This design was run with modified .lib files in place of the original ASAP7 PDK's. Gate delays, capacitances and power were changed (see the excerpt below), so these are not the results of the original ASAP7. The PDK's .lef, .gds and wire RC files are unchanged.

File: src/rtl/seg_pkg.sv
// Shared constants and types for the seven-segment capture path.
// Optional hex decode is enabled by defining SEG_CAPTURE_HEX_EN.
package seg_pkg;

  // Bit positions on the active-low segment bus.
  localparam int SEG_W     = 7;
  localparam int SEG_A_BIT = 0;
  localparam int SEG_B_BIT = 1;
  localparam int SEG_C_BIT = 2;
  localparam int SEG_D_BIT = 3;
  localparam int SEG_E_BIT = 4;
  localparam int SEG_F_BIT = 5;
  localparam int SEG_G_BIT = 6;

  localparam logic [SEG_W-1:0] SEG_0     = 7'b1000000;
  localparam logic [SEG_W-1:0] SEG_1     = 7'b1111001;
  localparam logic [SEG_W-1:0] SEG_2     = 7'b0100100;
  localparam logic [SEG_W-1:0] SEG_3     = 7'b0110000;
  localparam logic [SEG_W-1:0] SEG_4     = 7'b0011001;
  localparam logic [SEG_W-1:0] SEG_5     = 7'b0010010;
  localparam logic [SEG_W-1:0] SEG_6     = 7'b0000010;
  localparam logic [SEG_W-1:0] SEG_7     = 7'b1111000;
  localparam logic [SEG_W-1:0] SEG_8     = 7'b0000000;
  localparam logic [SEG_W-1:0] SEG_9     = 7'b0010000;
  localparam logic [SEG_W-1:0] SEG_A     = 7'b0001000;
  localparam logic [SEG_W-1:0] SEG_B     = 7'b0000011;
  localparam logic [SEG_W-1:0] SEG_C     = 7'b1000110;
  localparam logic [SEG_W-1:0] SEG_D     = 7'b0100001;
  localparam logic [SEG_W-1:0] SEG_E     = 7'b0000110;
  localparam logic [SEG_W-1:0] SEG_F     = 7'b0001110;
  localparam logic [SEG_W-1:0] SEG_BLANK = 7'h7F;

  typedef enum logic [1:0] {IDLE, SETTLE, HELD} seg_state_t;

  typedef struct packed {
    logic       valid;
    logic       blank;
    logic [3:0] value;
  } seg_dec_t;

endpackage

File: src/rtl/seg_capture_if.sv
// Display-bus bundle between the scanner side and the seg_capture reader.
interface seg_capture_if #(
  parameter int NUM_DIGITS = 4
);
  import seg_pkg::*;

  // No valid/ready handshake: inputs are sampled every cycle with no
  // backpressure, and update/err are single-cycle pulses the consumer must
  // observe in the cycle they are high.
  logic [6:0]              seg_in;
  logic [NUM_DIGITS-1:0]   an_in;
  logic                    clear;
  logic [4*NUM_DIGITS-1:0] bcd_out;
  logic [NUM_DIGITS-1:0]   digit_valid;
  logic                    update;
  logic                    err;
  seg_state_t              state;

  modport master (
    output seg_in, an_in, clear,
    input  bcd_out, digit_valid, update, err, state
  );

  modport slave (
    input  seg_in, an_in, clear,
    output bcd_out, digit_valid, update, err, state
  );

endinterface

File: src/rtl/seg2bcd.sv
// Combinational active-low segment pattern decoder.
// Hex digits A-F decode only when SEG_CAPTURE_HEX_EN is defined.
module seg2bcd
  import seg_pkg::*;
(
  input  logic [6:0] seg,
  output seg_dec_t   dec
);

  always_comb begin
    dec = '0;
    case (seg)
      SEG_0: begin dec.valid = 1'b1; dec.value = 4'd0; end
      SEG_1: begin dec.valid = 1'b1; dec.value = 4'd1; end
      SEG_2: begin dec.valid = 1'b1; dec.value = 4'd2; end
      SEG_3: begin dec.valid = 1'b1; dec.value = 4'd3; end
      SEG_4: begin dec.valid = 1'b1; dec.value = 4'd4; end
      SEG_5: begin dec.valid = 1'b1; dec.value = 4'd5; end
      SEG_6: begin dec.valid = 1'b1; dec.value = 4'd6; end
      SEG_7: begin dec.valid = 1'b1; dec.value = 4'd7; end
      SEG_8: begin dec.valid = 1'b1; dec.value = 4'd8; end
      SEG_9: begin dec.valid = 1'b1; dec.value = 4'd9; end
`ifdef SEG_CAPTURE_HEX_EN
      SEG_A: begin dec.valid = 1'b1; dec.value = 4'hA; end
      SEG_B: begin dec.valid = 1'b1; dec.value = 4'hB; end
      SEG_C: begin dec.valid = 1'b1; dec.value = 4'hC; end
      SEG_D: begin dec.valid = 1'b1; dec.value = 4'hD; end
      SEG_E: begin dec.valid = 1'b1; dec.value = 4'hE; end
      SEG_F: begin dec.valid = 1'b1; dec.value = 4'hF; end
`else
`endif
      SEG_BLANK: dec.blank = 1'b1;
      default: dec = '0;
    endcase
  end

endmodule

File: src/rtl/seg_capture.sv
// Debounces the multiplexed seven-segment bus and stores one decoded digit
// per anode. Hex decode is enabled by defining SEG_CAPTURE_HEX_EN.
module seg_capture
  import seg_pkg::*;
#(
  parameter int NUM_DIGITS    = 4,
  parameter int STABLE_CYCLES = 8
) (
  input  logic          clk,
  input  logic          rst_n,
  seg_capture_if.slave  bus
);

  localparam int SW = 7 + NUM_DIGITS;
  localparam int CW = $clog2(STABLE_CYCLES + 1);
  localparam logic [CW-1:0] CNT_MAX  = CW'(STABLE_CYCLES);
  localparam logic [CW-1:0] CNT_LAST = CW'(STABLE_CYCLES - 1);

  logic [SW-1:0]           sample, s_reg;
  logic [CW-1:0]           cnt, cnt_next;
  seg_state_t              state, state_next;
  logic [4*NUM_DIGITS-1:0] bcd_q, bcd_d;
  logic [NUM_DIGITS-1:0]   valid_q, valid_d;
  logic                    update_q, err_q, err_d;
  logic [NUM_DIGITS-1:0]   an_act;
  logic                    changed, any_low, one_low, capture;
  seg_dec_t                dec;

  assign sample  = {bus.seg_in, bus.an_in};
  assign changed = (sample != s_reg);
  assign an_act  = ~s_reg[NUM_DIGITS-1:0];
  assign any_low = |an_act;
  assign one_low = any_low && ((an_act & (an_act - NUM_DIGITS'(1))) == '0);

  seg2bcd u_dec (
    .seg (s_reg[SW-1:NUM_DIGITS]),
    .dec (dec)
  );

  // Capture fires on the edge the counter would reach STABLE_CYCLES, so the
  // decoded s_reg equals the incoming sample on that edge.
  assign capture = (state == SETTLE) && !changed && (cnt == CNT_LAST) && any_low;

  always_comb begin
    cnt_next = cnt;
    if (changed)             cnt_next = '0;
    else if (cnt != CNT_MAX) cnt_next = cnt + CW'(1);
  end

  always_comb begin
    state_next = state;
    case (state)
      IDLE:    if (any_low) state_next = SETTLE;
      SETTLE: begin
        if (!any_low)    state_next = IDLE;
        else if (capture) state_next = HELD;
      end
      HELD:    if (changed) state_next = (&bus.an_in) ? IDLE : SETTLE;
      default: state_next = IDLE;
    endcase
  end

  always_comb begin
    bcd_d   = bcd_q;
    valid_d = valid_q;
    err_d   = 1'b0;
    if (bus.clear) begin
      bcd_d   = '0;
      valid_d = '0;
    end else if (capture) begin
      if (!one_low) begin
        err_d = 1'b1;
      end else begin
        for (int i = 0; i < NUM_DIGITS; i++) begin
          if (an_act[i]) begin
            if (dec.valid) begin
              bcd_d[4*i +: 4] = dec.value;
              valid_d[i]      = 1'b1;
            end else begin
              valid_d[i] = 1'b0;
              if (!dec.blank) err_d = 1'b1;
            end
          end
        end
      end
    end
  end

  always_ff @(posedge clk) begin
    if (!rst_n) begin
      s_reg    <= '1;
      cnt      <= '0;
      state    <= IDLE;
      bcd_q    <= '0;
      valid_q  <= '0;
      update_q <= 1'b0;
      err_q    <= 1'b0;
    end else begin
      s_reg    <= sample;
      cnt      <= cnt_next;
      state    <= state_next;
      bcd_q    <= bcd_d;
      valid_q  <= valid_d;
      update_q <= (bcd_d != bcd_q) || (valid_d != valid_q);
      err_q    <= err_d;
    end
  end

  assign bus.bcd_out     = bcd_q;
  assign bus.digit_valid = valid_q;
  assign bus.update      = update_q;
  assign bus.err         = err_q;
  assign bus.state       = state;

endmodule

File: src/flat_wrapper.sv
// flat-port wrapper written by rule: the top's interface ports become plain ports
module seg_capture_flat import seg_pkg::*;
#(
  parameter int NUM_DIGITS    = 4,
  parameter int STABLE_CYCLES = 8
)
  (clk, rst_n, bus_seg_in, bus_an_in, bus_clear, bus_bcd_out, bus_digit_valid, bus_update, bus_err, bus_state);
  seg_capture_if #(.NUM_DIGITS(NUM_DIGITS)) bus_i ();
  input  logic clk;
  input  logic rst_n;
  input wire logic [$bits(bus_i.seg_in)-1:0] bus_seg_in;
  input wire logic [$bits(bus_i.an_in)-1:0] bus_an_in;
  input wire logic [$bits(bus_i.clear)-1:0] bus_clear;
  output wire logic [$bits(bus_i.bcd_out)-1:0] bus_bcd_out;
  output wire logic [$bits(bus_i.digit_valid)-1:0] bus_digit_valid;
  output wire logic [$bits(bus_i.update)-1:0] bus_update;
  output wire logic [$bits(bus_i.err)-1:0] bus_err;
  output wire logic [$bits(bus_i.state)-1:0] bus_state;
  assign bus_i.seg_in = bus_seg_in;
  assign bus_i.an_in = bus_an_in;
  assign bus_i.clear = bus_clear;
  assign bus_bcd_out = bus_i.bcd_out;
  assign bus_digit_valid = bus_i.digit_valid;
  assign bus_update = bus_i.update;
  assign bus_err = bus_i.err;
  assign bus_state = bus_i.state;
  seg_capture #(.NUM_DIGITS(NUM_DIGITS), .STABLE_CYCLES(STABLE_CYCLES)) u_core (.clk(clk), .rst_n(rst_n), .bus(bus_i));
endmodule
File: config.mk
export PLATFORM = asap7
export DESIGN_NAME = seg_capture_flat
export DESIGN_NICKNAME = d
export VERILOG_FILES = /design/src/rtl/seg_pkg.sv /design/src/rtl/seg_capture_if.sv /design/src/rtl/seg2bcd.sv /design/src/rtl/seg_capture.sv /design/src/flat_wrapper.sv
export SDC_FILE = /design/constraint.sdc
export NUM_CORES = 1
export LEC_CHECK = 0
export BUFFER_PORTS_ARGS = -buffer_cell BUFx2_ASAP7_75t_R
export CORE_AREA = 1 1 8.7 10.8
export CORNER = TC
export DETAILED_ROUTE_END_ITERATION = 16
export DIE_AREA = 0 0 9.7 11.8
export PLACE_DENSITY = 0.76
export SYNTH_ARGS = -nofsm -noshare
export SYNTH_HDL_FRONTEND = slang
export SYNTH_HIERARCHICAL = 1
export SYNTH_MINIMUM_KEEP_SIZE = 0
export SYNTH_SLANG_ARGS = --single-unit
export TC_NLDM_LIB_FILES = /design/modified/asap7sc7p5t_AO_RVT_TT_nldm_211120.lib /design/modified/asap7sc7p5t_INVBUF_RVT_TT_nldm_220122.lib /design/modified/asap7sc7p5t_OA_RVT_TT_nldm_211120.lib /design/modified/asap7sc7p5t_SIMPLE_RVT_TT_nldm_211120.lib /design/modified/asap7sc7p5t_SEQ_RVT_TT_nldm_220123.lib
File: constraint.sdc
# times in ps, capacitances in fF
create_clock -name clk -period 690 [get_ports clk]
set_input_delay 69 -clock clk [delete_from_list [all_inputs] [get_ports clk]]
set_output_delay 69 -clock clk [all_outputs]
set_load 2 [all_outputs]
File: asap7_excerpts/config.mk
# Some lines of asap7/config.mk
# The design's config.mk overrides what is set with ?=.
export DONT_USE_CELLS          = *x1p*_ASAP7* *xp*_ASAP7*
export DONT_USE_CELLS          += SDF* ICG*
export MIN_ROUTING_LAYER       ?= M2
export MIN_CLK_ROUTING_LAYER   ?= M4
export MAX_ROUTING_LAYER       ?= M7
File: asap7_excerpts/tech.lef
# Some lines of asap7/lef/asap7_tech_1x_201209.lef
LAYER M2
  TYPE ROUTING ;
  DIRECTION HORIZONTAL ;
  WIDTH 0.018 ;
  PITCH 0.045 0.036 ;
END M2
LAYER M3
  TYPE ROUTING ;
  DIRECTION VERTICAL ;
  PITCH 0.036 ;
  WIDTH 0.018 ;
END M3
LAYER M4
  TYPE ROUTING ;
  DIRECTION HORIZONTAL ;
  PITCH 0.048 ;
  WIDTH 0.024 ;
END M4
LAYER M5
  TYPE ROUTING ;
  DIRECTION VERTICAL ;
  PITCH 0.048 ;
  WIDTH 0.024 ;
END M5
LAYER M6
  TYPE ROUTING ;
  DIRECTION HORIZONTAL ;
  PITCH 0.064 ;
  WIDTH 0.032 ;
END M6
LAYER M7
  TYPE ROUTING ;
  DIRECTION VERTICAL ;
  PITCH 0.064 ;
  WIDTH 0.032 ;
  TYPE ROUTING ;
  DIRECTION VERTICAL ;
END M7
# Some lines of asap7/lef/asap7sc7p5t_28_R_1x_220121a.lef
SITE asap7sc7p5t
  CLASS CORE ;
  SIZE 0.054 BY 0.270 ;
END asap7sc7p5t
File: asap7_excerpts/setRC.tcl
# Some lines of asap7/setRC.tcl
# kohm/um and fF/um, for estimates until the routed wires are extracted.
set_layer_rc -layer M2 -resistance 4.62311E-02 -capacitance 1.84542E-01
set_layer_rc -layer M3 -resistance 3.63251E-02 -capacitance 1.53955E-01
set_layer_rc -layer M4 -resistance 2.03083E-02 -capacitance 1.89434E-01
set_layer_rc -layer M5 -resistance 1.93005E-02 -capacitance 1.71593E-01
set_layer_rc -layer M6 -resistance 1.18619E-02 -capacitance 1.76146E-01
set_layer_rc -layer M7 -resistance 1.25311E-02 -capacitance 1.47030E-01
set_wire_rc -signal -resistance 3.23151E-02 -capacitance 1.73323E-01
set_wire_rc -clock -resistance 5.13971E-02 -capacitance 1.44549E-01
File: asap7_excerpts/modified/cells.lib
/* modified .lib (not the original values) */
/* Excerpt of the modified library that the flow read. Cells: for some kinds of gate, the type with
   the most instances after synthesis. It also covers part of the worst setup path after layout.
   Some of that path's arcs have their delay table, with only the index points near the path's slews
   and loads. Where several tables fit an arc's edges, the slowest sets its delay; tables that set
   no delay on this path are left out. Further tables are examples, with their first few index
   points only. All files have the units and conditions of the first. Other cells, attributes and
   tables are omitted. */
/* /design/modified/asap7sc7p5t_AO_RVT_TT_nldm_211120.lib (modified) */
library (asap7sc7p5t_AO_RVT_TT_nldm_211120) {
  delay_model : table_lookup;
  capacitive_load_unit (1,ff);
  leakage_power_unit : "1pW";
  time_unit : "1ps";
  voltage_unit : "1V";
  nom_voltage : 0.7;
  lu_table_template (delay_template_7x7_x1) {
    variable_1 : input_net_transition;
    variable_2 : total_output_net_capacitance;
  }
  cell (AO21x1_ASAP7_75t_R) {
    area : 0.08748;
    leakage_power () {
      value : 240.239;
    }
    pin (Y) {
      direction : output;
      function : "(A1 * A2) + (B)";
      max_capacitance : 46.08;
      timing () {
        related_pin : "B";
        timing_sense : positive_unate;
        timing_type : combinational;
        when : "(!A1 * A2)";
        cell_fall (delay_template_7x7_x1) {
          index_1 ("20, 40");
          index_2 ("0.72, 1.44");
          values ( \
            "29.0485, 32.6253", \
            "34.1512, 37.8486" \
          );
        }
      }
    }
    pin (A1) {
      direction : input;
      capacitance : 0.572706;
      rise_capacitance : 0.572706;
      fall_capacitance : 0.563903;
    }
    pin (A2) {
      direction : input;
      capacitance : 0.587121;
      rise_capacitance : 0.587121;
      fall_capacitance : 0.586698;
    }
    pin (B) {
      direction : input;
      capacitance : 0.587859;
      rise_capacitance : 0.581445;
      fall_capacitance : 0.587859;
    }
  }
}
/* /design/modified/asap7sc7p5t_INVBUF_RVT_TT_nldm_220122.lib (modified) */
library (asap7sc7p5t_INVBUF_RVT_TT_nldm_211120) {
  lu_table_template (delay_template_7x7_x1) {
    variable_1 : input_net_transition;
    variable_2 : total_output_net_capacitance;
  }
  power_lut_template (power_template_7x7_x1) {
    variable_1 : input_transition_time;
    variable_2 : total_output_net_capacitance;
  }
  cell (BUFx2_ASAP7_75t_R) {
    area : 0.0729;
    leakage_power () {
      value : 244.203;
    }
    pin (Y) {
      direction : output;
      function : "A";
      max_capacitance : 92.16;
      timing () {
        related_pin : "A";
        timing_sense : positive_unate;
        timing_type : combinational;
        cell_rise (delay_template_7x7_x1) {
          index_1 ("5, 10, 20");
          index_2 ("1.44, 2.88, 5.76");
          values ( \
            "20.2241, 24.1837, 31.319", \
            "22.3471, 26.2235, 33.4895", \
            "26.2051, 30.1077, 37.2114" \
          );
        }
      }
    }
    pin (A) {
      direction : input;
      capacitance : 0.427423;
      rise_capacitance : 0.427423;
      fall_capacitance : 0.427384;
    }
  }
  cell (INVx1_ASAP7_75t_R) {
    area : 0.04374;
    leakage_power () {
      value : 127.385;
    }
    pin (Y) {
      direction : output;
      function : "!A";
      max_capacitance : 46.08;
      timing () {
        related_pin : "A";
        timing_sense : negative_unate;
        timing_type : combinational;
        cell_rise (delay_template_7x7_x1) {
          index_1 ("10, 20, 40");
          index_2 ("5.76, 11.52");
          values ( \
            "36.4973, 65.3307", \
            "41.221, 69.9031", \
            "50.7516, 79.3915" \
          );
        }
      }
      internal_power () {
        related_pin : "A";
        rise_power (power_template_7x7_x1) {
          index_1 ("5, 10, 20");
          index_2 ("0.72, 1.44, 2.88");
          values ( \
            "0.177501, 0.182145, 0.185283", \
            "0.169706, 0.174087, 0.175429", \
            "0.166973, 0.169743, 0.175248" \
          );
        }
      }
    }
    pin (A) {
      direction : input;
      capacitance : 0.60133;
      rise_capacitance : 0.60133;
      fall_capacitance : 0.601058;
    }
  }
}
/* /design/modified/asap7sc7p5t_OA_RVT_TT_nldm_211120.lib (modified) */
library (asap7sc7p5t_OA_RVT_TT_nldm_211120) {
  lu_table_template (delay_template_7x7_x1) {
    variable_1 : input_net_transition;
    variable_2 : total_output_net_capacitance;
  }
  cell (OA21x2_ASAP7_75t_R) {
    area : 0.10206;
    leakage_power () {
      value : 327.192;
    }
    pin (Y) {
      direction : output;
      function : "(A1 * B) + (A2 * B)";
      max_capacitance : 92.16;
    }
    pin (A1) {
      direction : input;
      capacitance : 0.515856;
      rise_capacitance : 0.508845;
      fall_capacitance : 0.515856;
    }
    pin (A2) {
      direction : input;
      capacitance : 0.543949;
      rise_capacitance : 0.543049;
      fall_capacitance : 0.543949;
    }
    pin (B) {
      direction : input;
      capacitance : 0.532568;
      rise_capacitance : 0.532568;
      fall_capacitance : 0.525553;
    }
  }
  cell (OA31x2_ASAP7_75t_R) {
    area : 0.2187;
    pin (Y) {
      direction : output;
      function : "(A1 * B1) + (A2 * B1) + (A3 * B1)";
      max_capacitance : 92.16;
      timing () {
        related_pin : "A1";
        timing_sense : positive_unate;
        timing_type : combinational;
        cell_fall (delay_template_7x7_x1) {
          index_1 ("10, 20");
          index_2 ("1.44, 2.88");
          values ( \
            "47.2542, 53.8091", \
            "51.0115, 57.5468" \
          );
        }
      }
    }
    pin (A1) {
      direction : input;
      capacitance : 0.820033;
      rise_capacitance : 0.804974;
      fall_capacitance : 0.820033;
    }
    pin (A2) {
      direction : input;
      capacitance : 0.824275;
      rise_capacitance : 0.810724;
      fall_capacitance : 0.824275;
    }
    pin (A3) {
      direction : input;
      capacitance : 0.989185;
      rise_capacitance : 0.989185;
      fall_capacitance : 0.987818;
    }
    pin (B1) {
      direction : input;
      capacitance : 0.466674;
      rise_capacitance : 0.466674;
      fall_capacitance : 0.459466;
    }
  }
}
/* /design/modified/asap7sc7p5t_SIMPLE_RVT_TT_nldm_211120.lib (modified) */
library (asap7sc7p5t_SIMPLE_RVT_TT_nldm_211120) {
  lu_table_template (delay_template_7x7_x1) {
    variable_1 : input_net_transition;
    variable_2 : total_output_net_capacitance;
  }
  power_lut_template (power_template_7x7_x1) {
    variable_1 : input_transition_time;
    variable_2 : total_output_net_capacitance;
  }
  cell (AND4x1_ASAP7_75t_R) {
    area : 0.10206;
    leakage_power () {
      value : 189.783;
    }
    pin (Y) {
      direction : output;
      function : "(A * B * C * D)";
      max_capacitance : 46.08;
      timing () {
        related_pin : "C";
        timing_sense : positive_unate;
        timing_type : combinational;
        cell_fall (delay_template_7x7_x1) {
          index_1 ("40, 80");
          index_2 ("0.72, 1.44");
          values ( \
            "33.2601, 36.7867", \
            "42.7762, 46.482" \
          );
        }
      }
    }
    pin (A) {
      direction : input;
      capacitance : 0.523266;
      rise_capacitance : 0.522247;
      fall_capacitance : 0.523266;
    }
    pin (B) {
      direction : input;
      capacitance : 0.486218;
      rise_capacitance : 0.486218;
      fall_capacitance : 0.476229;
    }
    pin (C) {
      direction : input;
      capacitance : 0.483388;
      rise_capacitance : 0.483388;
      fall_capacitance : 0.471759;
    }
    pin (D) {
      direction : input;
      capacitance : 0.499646;
      rise_capacitance : 0.499646;
      fall_capacitance : 0.488226;
    }
  }
  cell (NAND2x1_ASAP7_75t_R) {
    area : 0.08748;
    leakage_power () {
      value : 216.228;
    }
    pin (Y) {
      direction : output;
      function : "(!A) + (!B)";
      max_capacitance : 46.08;
      timing () {
        related_pin : "A";
        timing_sense : negative_unate;
        timing_type : combinational;
        cell_rise (delay_template_7x7_x1) {
          index_1 ("5, 10");
          index_2 ("0.72, 1.44, 2.88");
          values ( \
            "12.7638, 16.4098, 23.521", \
            "14.8738, 18.6394, 25.7269" \
          );
        }
      }
      internal_power () {
        related_pin : "B";
        rise_power (power_template_7x7_x1) {
          index_1 ("5, 10");
          index_2 ("0.72, 1.44");
          values ( \
            "0.304415, 0.316525", \
            "0.292439, 0.301927" \
          );
        }
      }
    }
    pin (A) {
      direction : input;
      capacitance : 1.0595;
      rise_capacitance : 1.0595;
      fall_capacitance : 1.02075;
    }
    pin (B) {
      direction : input;
      capacitance : 1.05965;
      rise_capacitance : 1.05806;
      fall_capacitance : 1.05965;
    }
  }
  cell (NOR2x1_ASAP7_75t_R) {
    area : 0.08748;
    leakage_power () {
      value : 132.942;
    }
    pin (Y) {
      direction : output;
      function : "(!A * !B)";
      max_capacitance : 46.08;
      timing () {
        related_pin : "A";
        timing_sense : negative_unate;
        timing_type : combinational;
        cell_fall (delay_template_7x7_x1) {
          index_1 ("40, 80");
          index_2 ("1.44, 2.88, 5.76");
          values ( \
            "30.7859, 39.291, 52.8984", \
            "41.1719, 52.9178, 71.1662" \
          );
        }
      }
    }
    pin (A) {
      direction : input;
      capacitance : 0.89121;
      rise_capacitance : 0.857731;
      fall_capacitance : 0.89121;
    }
    pin (B) {
      direction : input;
      capacitance : 0.90529;
      rise_capacitance : 0.90529;
      fall_capacitance : 0.903092;
    }
  }
  cell (OR3x1_ASAP7_75t_R) {
    area : 0.08748;
    leakage_power () {
      value : 128.422;
    }
    pin (Y) {
      direction : output;
      function : "(A) + (B) + (C)";
      max_capacitance : 46.08;
      timing () {
        related_pin : "A";
        timing_sense : positive_unate;
        timing_type : combinational;
        cell_fall (delay_template_7x7_x1) {
          index_1 ("40, 80");
          index_2 ("2.88, 5.76, 11.52");
          values ( \
            "68.0563, 83.6839, 112.838", \
            "80.8614, 97.0731, 126.465" \
          );
        }
      }
    }
    pin (A) {
      direction : input;
      capacitance : 0.703896;
      rise_capacitance : 0.703896;
      fall_capacitance : 0.7014;
    }
    pin (B) {
      direction : input;
      capacitance : 0.658144;
      rise_capacitance : 0.644674;
      fall_capacitance : 0.658144;
    }
    pin (C) {
      direction : input;
      capacitance : 0.658484;
      rise_capacitance : 0.643758;
      fall_capacitance : 0.658484;
    }
  }
  cell (XOR2x2_ASAP7_75t_R) {
    area : 0.16038;
    leakage_power () {
      value : 452.268;
    }
    pin (Y) {
      direction : output;
      function : "(A * !B) + (!A * B)";
      max_capacitance : 92.16;
      timing () {
        related_pin : "A";
        timing_sense : positive_unate;
        timing_type : combinational;
        when : "!B";
        cell_rise (delay_template_7x7_x1) {
          index_1 ("5, 10");
          index_2 ("1.44, 2.88");
          values ( \
            "26.4289, 30.9112", \
            "27.813, 32.2921" \
          );
        }
      }
    }
    pin (A) {
      direction : input;
      capacitance : 0.801128;
      rise_capacitance : 0.730058;
      fall_capacitance : 0.801128;
    }
    pin (B) {
      direction : input;
      capacitance : 0.845667;
      rise_capacitance : 0.845667;
      fall_capacitance : 0.838973;
    }
  }
}
/* /design/modified/asap7sc7p5t_SEQ_RVT_TT_nldm_220123.lib (modified) */
library (asap7sc7p5t_SEQ_RVT_TT_nldm_220123) {
  lu_table_template (delay_template_7x7) {
    variable_1 : input_net_transition;
    variable_2 : total_output_net_capacitance;
  }
  power_lut_template (passive_power_template_7x1) {
    variable_1 : input_transition_time;
  }
  cell (DFFHQNx1_ASAP7_75t_R) {
    area : 0.2916;
    leakage_power () {
      value : 330.821;
    }
    pin (QN) {
      direction : output;
      function : "IQN";
      max_capacitance : 46.08;
      timing () {
        related_pin : "CLK";
        timing_sense : non_unate;
        timing_type : rising_edge;
        cell_fall (delay_template_7x7) {
          index_1 ("40, 80, 160");
          index_2 ("1.44, 2.88, 5.76");
          values ( \
            "61.8816, 70.2779, 82.8341", \
            "69.6955, 78.0964, 90.6603", \
            "80.2337, 88.6312, 101.196" \
          );
        }
      }
    }
    pin (CLK) {
      direction : input;
      capacitance : 0.550694;
      rise_capacitance : 0.550382;
      fall_capacitance : 0.550694;
      internal_power () {
        when : "(!D * !QN)";
        fall_power (passive_power_template_7x1) {
          index_1 ("5, 10, 20");
          values ( \
            "0.625482, 0.621741, 0.615312" \
          );
        }
      }
    }
    pin (D) {
      direction : input;
      capacitance : 0.648234;
      rise_capacitance : 0.648234;
      fall_capacitance : 0.644619;
    }
    ff (IQN,IQNN) {
      clocked_on : "CLK";
      next_state : "!D";
    }
  }
}
# results with the modified .lib
**Use of the excerpt's cells after synthesis**

Instances and area:

| cell | count | area of all instances (sq um) |
|---|---|---|
| INVx1 | 56 | 2.449 |
| DFFHQNx1 | 39 | 11.372 |
| NAND2x1 | 32 | 2.799 |
| BUFx2 | 22 | 1.604 |
| AND4x1 | 18 | 1.837 |
| OA21x2 | 16 | 1.633 |
| NOR2x1 | 16 | 1.400 |
| XOR2x2 | 13 | 2.085 |
| AO21x1 | 8 | 0.700 |
| OR3x1 | 8 | 0.700 |
| OA31x2 | 1 | 0.219 |
| types not in the excerpt (27) | 105 | 12.510 |
| all cells | 334 | 39.308 |

**Worst setup path after layout, arc by arc**

Extracted parasitics: loads include the wires, and delays are computed at the effective capacitance, not at the whole load.

- Path type: flip-flop to flip-flop
- Clock arrival at the launching flip-flop: 62.5 ps

Arc by arc:

| cell | pins | edges | input wire delay (ps) | input slew (ps) | fanout | load (fF) | arc delay (ps) | arrival at the output (ps) |
|---|---|---|---|---|---|---|---|---|
| DFFHQNx1 | CLK->QN | rise->fall | 0.0 | 43.7 | 2 | 1.54 | 63.2 | 125.6 |
| INVx1 | A->Y | fall->rise | 0.1 | 26.0 | 8 | 6.07 | 45.3 | 171.1 |
| NOR2x1 | A->Y | rise->fall | 0.6 | 75.0 | 2 | 1.92 | 43.6 | 215.2 |
| AND4x1 | C->Y | fall->fall | 0.1 | 45.3 | 1 | 0.84 | 35.1 | 250.4 |
| OR3x2 | B->Y | fall->fall | 0.1 | 12.6 | 11 | 9.31 | 79.6 | 330.0 |
| OR3x1 | A->Y | fall->fall | 3.2 | 68.5 | 7 | 4.23 | 84.5 | 417.7 |
| AND2x2 | A->Y | fall->fall | 0.3 | 57.4 | 3 | 1.79 | 46.8 | 464.8 |
| AO32x1 | A3->Y | fall->fall | 0.1 | 18.3 | 1 | 0.57 | 38.6 | 503.5 |
| OA211x2 | A1->Y | fall->fall | 0.1 | 13.7 | 1 | 0.68 | 58.6 | 562.2 |
| AO21x1 | B->Y | fall->fall | 0.1 | 24.0 | 1 | 0.70 | 29.9 | 592.1 |
| OR3x1 | B->Y | fall->fall | 0.0 | 11.6 | 1 | 0.84 | 44.9 | 637.1 |
| OA31x2 | A1->Y | fall->fall | 0.0 | 19.2 | 1 | 0.71 | 47.4 | 684.5 |

- Arrival time: 684.5 ps
- Required time: 753.3 ps
- Setup slack: 68.7 ps

# results with the modified .lib
==> results.sh <==
export IMPL_min_period_ps=621.3
export IMPL_yosysTopAreaCell="DFFHQNx1"
export IMPL_numCtsBuffers=5
export IMPL_end_kind="flop"
export IMPL_final_nets=360
export IMPL_synthTopCellsByArea="DFFHQNx1, NAND2x1, INVx1"
export IMPL_largest_reg_flops=16
export IMPL_tightestPinTransition_ps=134.0
export IMPL_grt_overflow=0
export IMPL_wl_per_cell_um=1.823
export IMPL_finalMaxSlewViolations=0
export IMPL_endpoint="u_core/bus.update"
export IMPL_cts_buffer_depth=2
export IMPL_grt_max_degree=21
export IMPL_p_leak_nw=70.62
export IMPL_hold_viol=0
export IMPL_rsz0062_at_grt="false"
export IMPL_tns_ps=0
export IMPL_grt_pass1_wl_um=1247
export IMPL_critPathLaunch="u_core/s_reg[7]"
export IMPL_worstHoldPathType="input pin to flop"
export IMPL_routed_wl_um=764
export IMPL_crit_fanout=11
export IMPL_rr_startpoint="u_core/s_reg[7]"
export IMPL_gp_congestion=0.6337
export IMPL_num_vias=2946
export IMPL_status="completed"
export IMPL_ys_warn_count=34
export IMPL_cts_tree="done"
export IMPL_worst_path_max_delay_cell="OR3x1"
export IMPL_cts_sinks=39
export IMPL_firstDrtPassIters=4
export IMPL_grt_pass1_vias=2682
export IMPL_critPathKind="flop to flop"
export IMPL_coreArea_um2=74.53
export IMPL_ios=38
export IMPL_die_w_um=9.700
export IMPL_cellPowerDensity_nw_per_um2=3177
export IMPL_relSlewSlack_pct=58.12
export IMPL_dp_slack_ps=81.56
export IMPL_row_count=36
export IMPL_grt_use_total_pct=8.324
export IMPL_clock_latency_ps=63
export IMPL_area_growth_pct=6.008
export IMPL_hold_buffers=0
export IMPL_avgSynthCellArea_um2=0.1177
export IMPL_reg2reg_depth=11
export IMPL_fin_crit_sh_pct=90.04
export IMPL_drive_gt1_share_pct=33.43
export IMPL_post_cts_resized=0
export IMPL_diodes=0
export IMPL_ys_seq_elements=39
export IMPL_die_y_um=11.80
export IMPL_crit_chain="INVx1, NOR2x1, AND4x1, OR3x2, OR3x1, AND2x2, AO32x1, OA211x2, AO21x1, OR3x1, OA31x2"
export IMPL_synth_cells=334
export IMPL_cap_violations=0
export IMPL_portBuffers=37
export IMPL_rr_endpoint="u_core/bus.update"
export IMPL_synth_cell_type_count=38
export IMPL_fin_worst_skew_ps=5.460
export IMPL_start_kind="flop"
export IMPL_vias_per_cell=7.031
export IMPL_yosysTopAreaCellShare_pct=28.93
export IMPL_initial_core_util_pct=52.74
export IMPL_cts_root_buf="BUFx2"
export IMPL_path_common_cell="OR3x1"
export IMPL_crit_path_max_incr_delay_ps=84
export IMPL_worst_ir_drop_vdd_mv=1.008
export IMPL_dieArea_um2=114.5
export IMPL_synth_nets=348
export IMPL_syn_area_um2=39.31
export IMPL_setup_slack_ps=68.72
export IMPL_cts_setup_buffers=0
export IMPL_reg2reg_slack_ps=69
export IMPL_max_freq_ghz=1.610
export IMPL_ant_nets=0
export IMPL_drt_iter0_drc=46
export IMPL_htree_num_levels=2
export IMPL_drc_errors=0
export IMPL_hpwl_um=581.6
export IMPL_yosysSeqAreaShare_pct=28.93
export IMPL_clk_pin_slew_ps=44
export IMPL_critPathRequiredTime_ps=753
export IMPL_cp_arrival_ps=685
export IMPL_finalSetupViolations=0
per-layer routing:
layer  track usage (%)  part of all wire, %  up-vias  wire length (um)
M4               2.736                  9.6       31                73
M2               17.90                   37     1537               281
M5               2.228                  3.1        0                24
M3               17.51                   50      216               384
M7                   0                    0        -                 0
M1                   -                    -     1162                 -
M6                   0                    0        0                 0
cell type report:
cell class / instances / area (um^2)
Clock inverter: 2 / 0.1166
Multi-Input combinational cell: 204 / 22.22
Timing Repair Buffer: 39 / 2.872
Tap cell: 72 / 2.100
Fill cell: 424 / 32.86
Inverter: 57 / 2.508
Sequential cell: 39 / 11.37
Clock buffer: 6 / 0.4811
cell usage in the layout, fill, tap and decap left out, types with 15 or more instances in the layout:
cell and n:
AND3x1 15, AND4x1 18, BUFx2 42, DFFHQNx1 39, INVx1 56, NAND2x1 32, NOR2x1 16, OA21x2 16
Yosys cell counts:
cell type	number
OAI21x1	2
XNOR2x2	2
NOR3x1	3
AO22x1	5
BUFx6f	6
OA21x2	16
AND5x2	1
AO32x1	6
NOR2x2	1
NAND3x2	1
OA222x2	1
INVx2	1
AOI21x1	3
OR3x1	8
AND4x1	18
NAND3x1	2
NOR2x1	16
AND3x1	15
AND5x1	13
INVx1	56
BUFx12f	1
AO21x1	8
AND4x2	4
DFFHQNx1	39
AO222x2	1
BUFx2	22
AO21x2	1
OA31x2	1
OR4x1	4
AND2x2	10
NAND2x1	32
OR5x1	1
XOR2x2	13
BUFx4f	1
BUFx3	4
OA211x2	13
OR3x2	1
AO33x2	2
power by group:
part	total, mW	internal, mW	switching (mW)
logic	0.0198	0.0106	0.00911
registers	0.0748	0.0730	0.00174
clock network	0.0378	0.0147	0.0232
logic make-up after synthesis:
group / share of synthesized area (%)
simple gates: 33.23
buf+inv: 14.54
compound gates: 17.17
flops: 28.93
xor+xnor: 6.120
per-stage QoR:
stage | utilization [%] | power [mW] | std cells | hold slack (ps) | cell area (um^2)
after floorplan | - | 0.09742 | 334 | 77.29 | 39.31
after global placement | 55.11 | 0.09764 | 411 | 91.09 | 41.07
after detailed placement | 55.11 | 0.09779 | 411 | 91.49 | 41.07
after CTS | 55.91 | 0.1330 | 419 | 27.53 | 41.67
after global routing | 55.91 | 0.1361 | 419 | 24.07 | 41.67
final | 55.91 | 0.1324 | 419 | 28.77 | 41.67
worst min path at each step:
stage | start | endpoint | slack, ps | cells after the start
after floorplan | bus_an_in[0] | u_core/s_reg[0] | 77 | 2
after global placement | u_core/bus.state[0] | u_core/bus.state[1] | 91 | 2
after detailed placement | u_core/bus.state[0] | u_core/bus.state[1] | 91 | 2
after CTS | bus_seg_in[0] | u_core/s_reg[4] | 28 | 3
after global routing | bus_seg_in[6] | u_core/s_reg[10] | 24 | 3
final | bus_seg_in[3] | u_core/s_reg[7] | 29 | 3
critical path: cells and delay by family (launching register included):
kind                   cells  cell delay [ps]
AO/OA/AOI/OAI              4              175
flip-flops                 1               63
buffers and inverters      1               45
AND/OR/NAND/NOR            6              334
(Power assumes the default switching activity.)
